[src/rtl/btn_debounce_pulse.sv]
// btn_debounce_pulse: conditions N raw pushbuttons for the calculator FSM.
// Each channel runs a 2-FF synchroniser, a debounce counter and a 4-state FSM.
// The outputs are debounced levels, 1-cycle press and release pulses, and a
// single-button press vector.
// Optional feature: define BTN_AUTOREPEAT_EN to add hold-to-repeat press pulses.
module btn_debounce_pulse #(
    parameter int N          = 4,
    parameter int DEB_CYCLES = 500000,
    parameter int RPT_DELAY  = 25000000,
    parameter int RPT_RATE   = 5000000
) (
    input  logic         clk,
    input  logic         rst,
    input  logic [N-1:0] btn_in,
    output logic [N-1:0] btn_level,
    output logic [N-1:0] btn_press,
    output logic [N-1:0] btn_release,
    output logic [N-1:0] btn_single,
    output logic         busy
);

    localparam int MAX_DR  = (DEB_CYCLES > RPT_DELAY) ? DEB_CYCLES : RPT_DELAY;
    localparam int CNT_MAX = (MAX_DR > RPT_RATE) ? MAX_DR : RPT_RATE;
    localparam int CNT_W   = $clog2(CNT_MAX) + 1;

    localparam logic [CNT_W-1:0] DEB_LAST = CNT_W'(DEB_CYCLES - 1);

`ifdef BTN_AUTOREPEAT_EN
    // The hold counter counts up from 0 after entering PRESSED. Reloading it with
    // DELAY-RATE after each repeat makes the later repeats RATE cycles apart.
    // This needs RPT_DELAY >= RPT_RATE >= 1.
    localparam logic [CNT_W-1:0] RPT_FIRST  = CNT_W'(RPT_DELAY - 1);
    localparam logic [CNT_W-1:0] RPT_RELOAD = CNT_W'(RPT_DELAY - RPT_RATE);
`endif

    typedef enum logic [1:0] {
        RELEASED     = 2'd0,
        PRESS_PEND   = 2'd1,
        PRESSED      = 2'd2,
        RELEASE_PEND = 2'd3
    } state_t;

    logic [N-1:0]     s1;
    logic [N-1:0]     s2;
    state_t           state     [N];
    state_t           state_nxt [N];
    logic [CNT_W-1:0] cnt       [N];
    logic [CNT_W-1:0] cnt_nxt   [N];
    logic [N-1:0]     level_nxt;
    logic [N-1:0]     press_nxt;
    logic [N-1:0]     release_nxt;
`ifdef BTN_AUTOREPEAT_EN
    logic [CNT_W-1:0] hold      [N];
    logic [CNT_W-1:0] hold_nxt  [N];
`endif

    // Saturating increment: counters stick at all-ones instead of wrapping.
    function automatic logic [CNT_W-1:0] sat_inc(input logic [CNT_W-1:0] v);
        return (v == {CNT_W{1'b1}}) ? v : v + CNT_W'(1);
    endfunction

    // Two-stage synchroniser on the raw asynchronous buttons.
    always_ff @(posedge clk) begin
        if (rst) begin
            s1 <= '0;
            s2 <= '0;
        end else begin
            s1 <= btn_in;
            s2 <= s1;
        end
    end

    // Per-channel next state, debounce counter and output pulse decisions.
    always_comb begin
        level_nxt   = btn_level;
        press_nxt   = '0;
        release_nxt = '0;
        for (int i = 0; i < N; i++) begin
            state_nxt[i] = state[i];
            cnt_nxt[i]   = cnt[i];
`ifdef BTN_AUTOREPEAT_EN
            hold_nxt[i]  = '0;
`endif
            case (state[i])
                RELEASED: begin
                    if (s2[i]) begin
                        state_nxt[i] = PRESS_PEND;
                        cnt_nxt[i]   = CNT_W'(1);
                    end
                end
                PRESS_PEND: begin
                    if (!s2[i]) begin
                        state_nxt[i] = RELEASED;
                        cnt_nxt[i]   = '0;
                    end else if (cnt[i] == DEB_LAST) begin
                        state_nxt[i] = PRESSED;
                        level_nxt[i] = 1'b1;
                        press_nxt[i] = 1'b1;
                        cnt_nxt[i]   = '0;
                    end else begin
                        cnt_nxt[i]   = sat_inc(cnt[i]);
                    end
                end
                PRESSED: begin
                    if (!s2[i]) begin
                        state_nxt[i] = RELEASE_PEND;
                        cnt_nxt[i]   = CNT_W'(1);
                    end
`ifdef BTN_AUTOREPEAT_EN
                    else if (hold[i] == RPT_FIRST) begin
                        press_nxt[i] = 1'b1;
                        hold_nxt[i]  = RPT_RELOAD;
                    end else begin
                        hold_nxt[i]  = sat_inc(hold[i]);
                    end
`endif
                end
                RELEASE_PEND: begin
                    if (s2[i]) begin
                        state_nxt[i]   = PRESSED;
                        cnt_nxt[i]     = '0;
                    end else if (cnt[i] == DEB_LAST) begin
                        state_nxt[i]   = RELEASED;
                        level_nxt[i]   = 1'b0;
                        release_nxt[i] = 1'b1;
                        cnt_nxt[i]     = '0;
                    end else begin
                        cnt_nxt[i]     = sat_inc(cnt[i]);
                    end
                end
                default: begin
                    state_nxt[i] = RELEASED;
                    cnt_nxt[i]   = '0;
                end
            endcase
        end
    end

    // State, counter and registered-output update. Reset discards any qualification in progress.
    always_ff @(posedge clk) begin
        if (rst) begin
            for (int i = 0; i < N; i++) begin
                state[i] <= RELEASED;
                cnt[i]   <= '0;
`ifdef BTN_AUTOREPEAT_EN
                hold[i]  <= '0;
`endif
            end
            btn_level   <= '0;
            btn_press   <= '0;
            btn_release <= '0;
        end else begin
            for (int i = 0; i < N; i++) begin
                state[i] <= state_nxt[i];
                cnt[i]   <= cnt_nxt[i];
`ifdef BTN_AUTOREPEAT_EN
                hold[i]  <= hold_nxt[i];
`endif
            end
            btn_level   <= level_nxt;
            btn_press   <= press_nxt;
            btn_release <= release_nxt;
        end
    end

    // A press counts as single only when its own button is the only level high.
    always_comb begin
        btn_single = '0;
        for (int i = 0; i < N; i++) begin
            btn_single[i] = btn_press[i] & (btn_level == (N'(1) << i));
        end
    end

    // busy is high while any channel is qualifying an edge.
    always_comb begin
        busy = 1'b0;
        for (int i = 0; i < N; i++) begin
            busy = busy | (state[i] == PRESS_PEND) | (state[i] == RELEASE_PEND);
        end
    end

endmodule

[config.mk]
export PLATFORM = ihp-sg13g2
export DESIGN_NAME = btn_debounce_pulse
export DESIGN_NICKNAME = d
export VERILOG_FILES = /design/src/rtl/btn_debounce_pulse.sv
export SDC_FILE = /design/constraint.sdc
export NUM_CORES = 1
export LEC_CHECK = 0
export BUFFER_PORTS_ARGS = -buffer_cell sg13g2_buf_4
export CAP_MARGIN = 20
export CORE_AREA = 20 20 168 208
export DETAILED_ROUTE_END_ITERATION = 16
export DIE_AREA = 0 0 188 228
export PLACE_DENSITY = 0.74
export SLEW_MARGIN = 20
export SYNTH_ARGS = -nofsm -noshare
export SYNTH_HDL_FRONTEND = slang
export SYNTH_SLANG_ARGS = --single-unit
[constraint.sdc]
create_clock -name clk -period 1.58 [get_ports clk]
set_clock_uncertainty 0.05 [all_clocks]
set_input_delay 0.079 -clock clk [delete_from_list [all_inputs] [get_ports clk]]
set_output_delay 0.079 -clock clk [all_outputs]
set_load 0.02 [all_outputs]
; After elaboration in Yosys (flattened, before gate mapping)
; Memories as Yosys holds them, arrays and structs flattened.
; Index checks and enable logic that the tools add are counted.
; Widths: inputs -> output; s select.
[totals]
input_bits = 6
register_bits = 20
rom_bits = 0
out_inout_bits = 17
latch_bits = 0
ram_bits = 112
memories = 2
elab_cells = 202
[mem_list]
columns = memory, depth, width, rd, rd_ports_with_merged_regs, wr, line_no
row1 = cnt, 4, 26, 4, 0, 4, 47  ; logic [CNT_W-1:0] cnt [N];
row2 = state, 4, 2, 4, 0, 4, 45  ; state_t state [N];
[op_classes]
n_mux = 91
n_lt_le_gt_ge = 0
multipliers = 0
n_reduce_logical = 20
eq_ne = 40
div = 0
n_addsub = 4
n_shift = 0
bitwise_logic = 31
[ops]
columns = op, count
row1 = $mux 26, 28
row2 = $pmux 26 s4, 4
row3 = $add 26x1->26 const B, 4
row4 = $eq 26x19->1 const B, 4
row5 = $eq 26x26->1 const B, 4
row6 = $mux 2, 28
row7 = $ne 2x2->1 const B, 16
row8 = $pmux 2 s4, 4
row9 = $reduce_or 3->1, 8
row10 = $mux 1, 23
row11 = $reduce_and 5->1, 4
row12 = $eq 2x2->1 const B, 8
row13 = $or 1x1->1, 15
row14 = $not 1->1, 12
row15 = $eq 2x1->1 const B, 4
row16 = $logic_not 2->1, 4
row17 = $pmux 1 s2, 4
row18 = $reduce_bool 2->1, 4
row19 = $and 1x1->1, 4
row20 = $eq 4x1->1 const B, 1
row21 = $eq 4x2->1 const B, 1
row22 = $eq 4x3->1 const B, 1
row23 = $eq 4x4->1 const B, 1

; Logic depth before layout (Yosys ltp)
; Gate-level depths: netlist of run 1.
[depth]
ltp_word = 8
ltp_mapped = 11
depth_no_buf = 6

; Worst setup path after synthesis of run 1
; Ideal clock, no wire load.
[synth_timing]
path_type = register to register
from = memory cnt[1][17] (netlist name)
to = memory state[1][1] (netlist name)
path_slack_ns = 0.217
t_arrival_ns = 1.196
path_stages_with_launch = 9
setup_time_ns = 0.117
period_less_slack_ns = 1.363
n_path_buf = 2
required_time_ns = 1.413
cell_sequence = dfrbpq_1 > buf_8 > nand4_1 > nor4_2 > and4_1 > buf_2 > nand2_2 > mux2_1 > and2_1
[synth_lines]
columns = item, line_no
row1 = start: declaration, 47
row2 = end: declaration, 45

==> results of run 1 <==
-- metal layers --
metal | vias to the layer above | global-route usage, % | part of all wire (%)
Metal1 | 4009 | - | -
Metal2 | 3461 | 23.12 | 53
Metal3 | 249 | 12.55 | 42
Metal4 | 2 | 0.09524 | 5.0
Metal5 | - | 0 | 0.037
-- power groups by stage --
stage          registers, mW  logic, mW  clock network (mW)
3_5_place_dp            4.62      0.221                   0
6_report                4.58      0.235                4.25
3_3_place_gp            4.62      0.219                   0
4_1_cts                 4.58      0.229                4.29
5_1_grt                 4.59      0.265                4.47
2_1_floorplan           4.61      0.165                   0
-- cell type report --
cell class / count / area (um^2) / share of cell area (%)
clock buffers: 49 / 1504 / 8.530
repair buffers: 141 / 1354 / 7.676
multi-input cells: 734 / 7053 / 39.99
inverters: 51 / 277.6 / 1.574
tie cells: 132 / 958.0 / 5.433
clock inverters: 4 / 21.77 / 0.1235
flip-flops and latches: 132 / 6467 / 36.67
-- flip-flops by register name, summed over array words and instances, names as in the netlist --
| name | flops |
|---|---|
| cnt | 104 |
| state | 8 |
| btn_level | 4 |
| btn_press | 4 |
| btn_release | 4 |
| s1 | 4 |
| s2 | 4 |
-- kinds of logic after synthesis --
logic type	after synthesis
simple gates	435
compound gates	288
buf+inv	162
flops	132
xor+xnor	6
mux	5
other cells	1
-- worst max-delay path, cell delays in order (launching register included) --
cell and delay [ns]:
dfrbpq_1 0.24, and4_2 0.23, nand4_1 0.24, nor4_2 0.24
nand3_1 0.16, or2_1 0.13, a21oi_1 0.07
-- worst max-delay path by stage --
stage,from,endpoint
floorplan,cnt[1][17]$_SDFFE_PP0P_,state[1][1]$_SDFFE_PP0P_
global placement,cnt[0][9]$_SDFFE_PP0P_,cnt[0][25]$_SDFFE_PP0P_
detailed placement,cnt[2][5]$_SDFFE_PP0P_,cnt[2][13]$_SDFFE_PP0P_
CTS,cnt[2][5]$_SDFFE_PP0P_,cnt[2][8]$_SDFFE_PP0P_
global route,cnt[1][0]$_SDFFE_PP0P_,btn_release[1]$_SDFF_PP0_
finish,cnt[0][9]$_SDFFE_PP0P_,cnt[0][25]$_SDFFE_PP0P_
-- stage by stage --
step           hold WS (ns)  instances  setup slack, ns  setup TNS (ns)
4_1_cts              0.1807       1236          0.06200               0
3_5_place_dp         0.1849       1178          0.06778               0
3_3_place_gp         0.1835       1178          0.08822               0
6_report             0.1973       1243          0.09187               0
5_1_grt              0.1788       1243        -0.005656       -0.006309
2_1_floorplan        0.1191       1160           0.2174               0
-- placed cells by master, fill, tap and decap left out, drive strengths merged --
cell type	Yosys	routed
nor2	80	80
tiehi	1	132
and3	16	16
a21oi	109	109
or4	4	4
buf	111	185
mux2	5	5
nand2	84	84
o21ai	138	138
a21o	10	10
nor3	37	37
nand2b	16	16
xor2	4	4
nand4	43	43
nand3	43	43
inv	51	55
nor4	36	36
nand3b	3	3
nor2b	23	23
a22oi	23	23
xnor2	2	2
or2	4	4
and2	27	27
dfrbpq	132	132
or3	3	3
a221oi	8	8
dlygate4sd3	0	5
and4	16	16
-- timing repair --
| action | in CTS | in global routing |
|---|---|---|
| hold endpoints to repair | 7 | 0 |
| hold buffers | 5 | 0 |
| resized for setup | 0 | 2 |
| setup endpoints to repair | 0 | 35 |
| setup buffers | 0 | 7 |
==> results.cfg, run 1 <==
[floorplan]
floorplan.die.width_um = 188
fp.coreArea_um2 = 27380
dieArea_um2 = 42860
num_rows = 49
taps = 0
die_h_um = 228
initial_core_util_pct = 54.97
ios = 23

[hold_path]
min_to = s1[2]$_SDFF_PP0_
min_from = btn_in[2]
min_path_cells = 3
min_path_type = in -> reg

[yosys]
ys_warn_count = 1
netlist_instances = 1029
synth_comb_area_leader = simple AND/OR/NAND/NOR gates
synth_area_leader_cell = dfrbpq_1
muxShareOfSynthArea_pct = 0.6027
synth.cell_area_um2 = 15050
synth.area.top_cells = dfrbpq_1, o21ai_1, a21oi_1
synth_common_cells = o21ai_1, dfrbpq_1, a21oi_1
netlist.area_leader.share_pct = 42.96
post_synth_num_cell_types = 37
synthXorXnorAreaFrac_pct = 0.5786
synthSimpleGateAreaFrac_pct = 27.40
synth_compound_area_share_pct = 18.20
avgSynthCellArea_um2 = 14.63
seq_area_frac_synth_pct = 42.96
synth-seq-cells = 132
yosysMostFrequentCell = o21ai_1
ys.flop_type = dfrbpq_1

[global_routing]
grt-ovfl-total = 0
track_usage_pct = 8.610
grt_max_degree = 17
antenna_found_initial = 0
grt_pass1_wl_um = 44400
grt_pass1_vias = 7333

[setup_path]
cp-end-kind = register
crit_fanout = 6
crit_required_ns = 1.77
r2r_start = cnt[0][9]$_SDFFE_PP0P_
cp_data_arrival_time_ns = 1.68
r2r-end = cnt[0][25]$_SDFFE_PP0P_
startpoint_type = register
worst-r2r-setup-slack_ns = 0.09
reg2reg_depth = 6
critical_path_class = reg -> reg

[finish]
num-fill-cells = 1412
final_core_util_pct = 64.40
finalNetCount = 1247
fin_area_um2 = 17630
final_layout_size_suffix_gt1_share_pct = 9.735
synthToLayoutAreaGrowth_pct = 17.15
antenna_cells = 0

[drt]
routedWlPerCell_um = 21.84
wl_um = 27150
route.metal4.wl_um = 1368
final_antenna_net_count = 0
metal2_length_um = 14470
wl_metal3_um = 11290
via_per_inst = 6.212
first_pass_iters = 4
drc = 0
num_vias = 7721
initialDrtViolationCount = 359

[timing]
drv_fanout = 1
max_slew_margin_pct = 85.71
min_period_ns = 1.488
final_max_slew_viol_count = 0
worst_pin_slew_ns = 0.3582
max_freq_ghz = 0.6720
fin_crit_sh_pct = 94.19
setup_viol = 0
hold_viol = 0

[pwr]
p_per_area_nw_per_um2 = 514.1
power_frac_comb_pct = 2.6
p_leak_nw = 700.9
p_switching_mw = 1.422
swShare_pct = 15.68
irDropWorstVdd_mv = 9.915
finalPower_mw = 9.065
pwr-share-clk_pct = 46.8
seq_power_share_pct = 50.6
p_int_mw = 7.643

[run]
drv_cap = 0

[clock_network]
clock_sinks = 132
root_buffer = buf_8
h-tree-depth = 5
cts_buffer_depth = 3
cts_tree = done
clk_latency_ns = 0.37
cts_buffers = 49
path_clk_slew_ns = 0.02

[placement]
portBuffers = 22
place.gp.congestion = 0.5093
dpl_cell_area_um2 = 15950
hpwlAfterDp_um = 19970

[status]
status = finished with violations
violations = fanout limit
Note: power is estimated with default switching activity, not from simulation.
==> inputs of run 2 (changes only) <==
==> constraint.sdc (replaced) <==
create_clock -name clk -period 1.87 [get_ports clk]
set_clock_uncertainty 0.05 [all_clocks]
set_input_delay 0.0935 -clock clk [delete_from_list [all_inputs] [get_ports clk]]
set_output_delay 0.0935 -clock clk [all_outputs]
set_load 0.02 [all_outputs]
==> results.cfg, run 2 (synthesis gave the netlist of run 1 again) <==
[floorplan]
num_rows = 49
ios = 23
fp.coreArea_um2 = 27380
taps = 0
die_h_um = 228
floorplan.die.width_um = 188
dieArea_um2 = 42860
initial_core_util_pct = 54.97

[pwr]
pwr-share-clk_pct = 46.8
power_frac_comb_pct = 2.5
p_leak_nw = 716.8
irDropWorstVdd_mv = 6.655
p_per_area_nw_per_um2 = 444.2
p_int_mw = 6.452
p_switching_mw = 1.195
swShare_pct = 15.63
seq_power_share_pct = 50.7
finalPower_mw = 7.648

[setup_path]
cp-end-kind = register
startpoint_type = register
crit_fanout = 7
crit_required_ns = 2.06
cp_data_arrival_time_ns = 1.86
critical_path_class = reg -> reg

[clock_network]
cts_setup_buffers = 0
cts_buffers = 49
cts_tree = done
cts_resized = 0
cts-hold-fix-buffers = 5
root_buffer = buf_8
path_clk_slew_ns = 0.03
clk_latency_ns = 0.37
h-tree-depth = 5
clock_sinks = 132
cts_buffer_depth = 3

[timing]
worst_pin_slew_ns = 0.3865
final_max_slew_viol_count = 0
max_slew_margin_pct = 84.59
setup_tns_ns = 0
drv_fanout = 1
hold_viol = 0
min_period_ns = 1.671
fin_crit_sh_pct = 89.37
max_freq_ghz = 0.5983
hold_ws_ns = 0.2055
rsz0062_at_grt = no
setup_viol = 0

[global_routing]
grt_pass1_wl_um = 43650
antenna_found_initial = 0
grt_max_degree = 17
track_usage_pct = 8.466
grt-ovfl-total = 0
grt_pass1_vias = 7159

[finish]
final_layout_size_suffix_gt1_share_pct = 8.167
finalNetCount = 1204
layout_commonest_cell = o21ai_1
largest_reg_flops = 104
layout_common_cells = o21ai_1, dfrbpq_1, tiehi, a21oi_1, nand2_1
antenna_cells = 0
num-fill-cells = 1446
largest_registers = cnt: 104 flops, state: 8 flops
largest_register = cnt
synthToLayoutAreaGrowth_pct = 14.38

[placement]
hpwlAfterDp_um = 19280
place.gp.congestion = 0.5103
portBuffers = 22

[drt]
final_antenna_net_count = 0
num_vias = 7551
wl_metal3_um = 10840
metal2_length_um = 14710
route.metal4.wl_um = 977
routedWlPerCell_um = 22.10
drc = 0
first_pass_iters = 5
via_per_inst = 6.293
initialDrtViolationCount = 445
wl_um = 26520

[run]
drv_cap = 0

[hold_path]
min_path_type = in -> reg

[status]
violations = fanout limit
status = finished with violations
[run 2: path summary, 6_finish.rpt]
path,start,endpoint,slack (ns),cells after the start
worst max-delay path,cnt[1][17]$_SDFFE_PP0P_,cnt[1][18]$_SDFFE_PP0P_,0.20,7
worst min-delay path,btn_in[1],s1[1]$_SDFF_PP0_,0.21,3
worst min register to register,s1[3]$_SDFF_PP0_,s2[3]$_SDFF_PP0_,0.23,1
worst max register to register,cnt[1][17]$_SDFFE_PP0P_,cnt[1][18]$_SDFFE_PP0P_,0.20,7
[run 2: critical path, cell delays in order, from the launching register on]
cell and delay, ns:
dfrbpq_1 0.24, nand4_1 0.30, nor4_2 0.21, and4_1 0.28, nor2_1 0.11, buf_1 0.16, a22oi_1 0.11, a21oi_1 0.08
[run 2: per-stage QoR]
step	std cells	area [um^2]	util [%]	setup WS, ns
CTS	1200	17220	62.87	0.2087
detailed placement	1142	15610	57.00	0.2461
finish	1200	17220	62.87	0.1987
floorplan	1160	16000	-	0.5074
global placement	1142	15610	57.00	0.2268
global route	1200	17220	62.87	0.09534
[run 2: layer usage]
layer	track usage, %	part of all wire (%)	vias to the layer above
Metal4	0	3.7	0
Metal2	23.22	55	3416
Metal1	-	-	3939
Metal5	0	0	-
Metal3	12.04	41	196
[run 2: area by class of cell]
type	instances	area [um^2]	share of cell area, %
inverters	51	277.6	1.612
clock buffers	49	1504	8.736
flip-flops and latches	132	6467	37.56
clock inverters	4	21.77	0.1265
tie cells	132	958.0	5.564
repair buffers	98	947.1	5.501
multi-input cells	734	7042	40.90
[run 2: power groups by stage]
| stage | Sequential [mW] | Combinational, mW | Clock [mW] |
|---|---|---|---|
| 6_report | 3.87 | 0.192 | 3.58 |
| 5_1_grt | 3.87 | 0.217 | 3.78 |
| 4_1_cts | 3.87 | 0.188 | 3.62 |
| 3_5_place_dp | 3.90 | 0.180 | 0 |
| 3_3_place_gp | 3.90 | 0.179 | 0 |
| 2_1_floorplan | 3.89 | 0.140 | 0 |
==> inputs of run 3 (changes only) <==
==> config.mk (replaced) <==
export PLATFORM = ihp-sg13g2
export DESIGN_NAME = btn_debounce_pulse
export DESIGN_NICKNAME = d
export VERILOG_FILES = /design/src/rtl/btn_debounce_pulse.sv
export SDC_FILE = /design/constraint.sdc
export NUM_CORES = 1
export LEC_CHECK = 0
export CAP_MARGIN = 20
export CORE_AREA = 20 20 169 209
export DETAILED_ROUTE_END_ITERATION = 16
export DIE_AREA = 0 0 189 229
export DONT_BUFFER_PORTS = 1
export PLACE_DENSITY = 0.72
export SLEW_MARGIN = 20
export SYNTH_ARGS = -nofsm -noshare
export SYNTH_HDL_FRONTEND = slang
export SYNTH_SLANG_ARGS = --single-unit
==> results.cfg, run 3 (synthesis gave the netlist of run 1 again) <==
[setup_path]
cp-end-kind = register
r2r_start = cnt[0][8]$_SDFFE_PP0P_
worst-r2r-setup-slack_ns = 0.07
critical_path_class = reg -> reg
startpoint = cnt[0][8]$_SDFFE_PP0P_
cp_num_cells = 6
max_stage_delay_ns = 0.40
worstPathCellList = and4_2 > nand4_1 > nor4_2 > a21o_1 > a221oi_1 > dlygate4sd3_1
critPathTopFamily = simple AND/OR/NAND/NOR gates
startpoint_type = register
cp.buffers_inverters = 1
cp_data_arrival_time_ns = 2.00
crit_fanout = 7
crit_required_ns = 2.07
slowest_stage = dlygate4sd3_1
reg2reg_depth = 6

[finish]
antenna_cells = 0
largest_register = cnt
final_core_util_pct = 65.25
num-fill-cells = 1386
layout_commonest_cell = o21ai_1
largest_reg_flops = 104
largest_registers = cnt: 104 flops, state: 8 flops
fin_area_um2 = 17980
finalNetCount = 1252
layout_common_cells = o21ai_1, tiehi, dfrbpq_1, a21oi_1, nand2_1
final_layout_size_suffix_gt1_share_pct = 7.933
synthToLayoutAreaGrowth_pct = 19.48

[floorplan]
ios = 23
initial_core_util_pct = 54.61
dieArea_um2 = 43280
die_h_um = 229
fp.coreArea_um2 = 27560
taps = 0
num_rows = 49
floorplan.die.width_um = 189

[timing]
final_max_slew_viol_count = 0
worst_pin_slew_ns = 0.4577
hold_ws_ns = -0.08058
max_slew_margin_pct = 81.74
hold_viol = 17
max_freq_ghz = 0.5561
fin_crit_sh_pct = 96.16
setup_viol = 0
drv_fanout = 1
rsz0062_at_grt = yes
min_period_ns = 1.798

[global_routing]
grt-ovfl-total = 0
track_usage_pct = 8.325
grt_max_degree = 62
antenna_found_initial = 0
grt_pass1_wl_um = 43730
grt_pass1_vias = 7351

[clock_network]
cts_tree = done
cts_buffer_depth = 3
root_buffer = buf_8
path_clk_slew_ns = 0.03
clk_latency_ns = 0.37
clock_sinks = 132
cts_buffers = 49
h-tree-depth = 5

[drt]
via_per_inst = 6.227
routedWlPerCell_um = 21.85
initialDrtViolationCount = 448
final_antenna_net_count = 0
wl_um = 27260
drc = 0
num_vias = 7771
first_pass_iters = 4

[placement]
hpwlAfterDp_um = 18020
portBuffers = 0
place.gp.congestion = 0.4877
dpl_cell_area_um2 = 15100

[status]
status = finished with violations
violations = hold timing, fanout limit

[hold_path]
min_from = rst
min_path_type = in -> reg
min_path_cells = 3

[pwr]
irDropWorstVdd_mv = 5.806
p_leak_nw = 702.7
p_per_area_nw_per_um2 = 424.2

[run]
drv_cap = 0
run 3: cell types whose count changed in the layout (fill, tap and decap cells not counted), moves of 3 or more:
cell | before | now
buf_2 | 4 | 11
dlygate4sd3_1 | 5 | 61
nor2_1 | 78 | 73
buf_1 | 65 | 68
buf_4 | 23 | 6
nor2_2 | 2 | 7
run 3: per-layer routing:
| metal | wire length [um] | up-vias | GRT usage (%) |
|---|---|---|---|
| Metal5 | 8 | - | 0 |
| Metal4 | 1396 | 2 | 0.05230 |
| Metal3 | 11230 | 280 | 12.23 |
| Metal2 | 14630 | 3467 | 22.29 |
| Metal1 | - | 4022 | - |
run 3: metrics by stage:
step / setup TNS, ns / total power, mW / worst slack (ns) / hold WS (ns) / cells
after floorplan: 0 / 4.032 / 0.5074 / 0.1336 / 1160
after global placement: 0 / 4.037 / 0.3033 / 0.1371 / 1097
after detailed placement: 0 / 4.038 / 0.2304 / 0.1362 / 1097
after CTS: 0 / 7.650 / 0.004921 / 0.01426 / 1211
after global routing: -0.1102 / 7.821 / -0.03386 / 0.03221 / 1248
final: 0 / 7.629 / 0.07182 / -0.08058 / 1248
run 3: layout make-up:
cell class	instances	area, um^2	share of cell area [%]
Tie cell	132	958.0	5.327
Clock inverter	4	21.77	0.1211
Sequential cell	132	6468	35.97
Inverter	51	277.6	1.544
Timing Repair Buffer	146	1677	9.322
Clock buffer	49	1504	8.364
Multi-Input combinational cell	734	7078	39.36
run 3: repair_timing:
item | CTS | global route
setup endpoints to repair | 0 | 36
hold endpoints to repair | 108 | 0
setup buffers | 0 | 29
gates resized for setup | 0 | 15
hold buffers | 61 | 0
run 3: final timing paths:
path                                                end
worst max-delay path            cnt[0][22]$_SDFFE_PP0P_
worst min-delay path            cnt[3][13]$_SDFFE_PP0P_
worst max register to register  cnt[0][22]$_SDFFE_PP0P_
worst min register to register  cnt[0][18]$_SDFFE_PP0P_
run 3: worst reg2reg max path: stages, from the launching register on:
cell,delay [ns]
dfrbpq_1,0.25
and4_2,0.23
nand4_1,0.25
nor4_2,0.25
a21o_1,0.17
a221oi_1,0.07
dlygate4sd3_1,0.40
run 3: power breakdown:
| group | internal, mW | switching (mW) |
|---|---|---|
| clock | 2.54 | 1.04 |
| combinational | 0.0626 | 0.112 |
| sequential | 3.85 | 0.0264 |
| total | 6.45 | 1.18 |
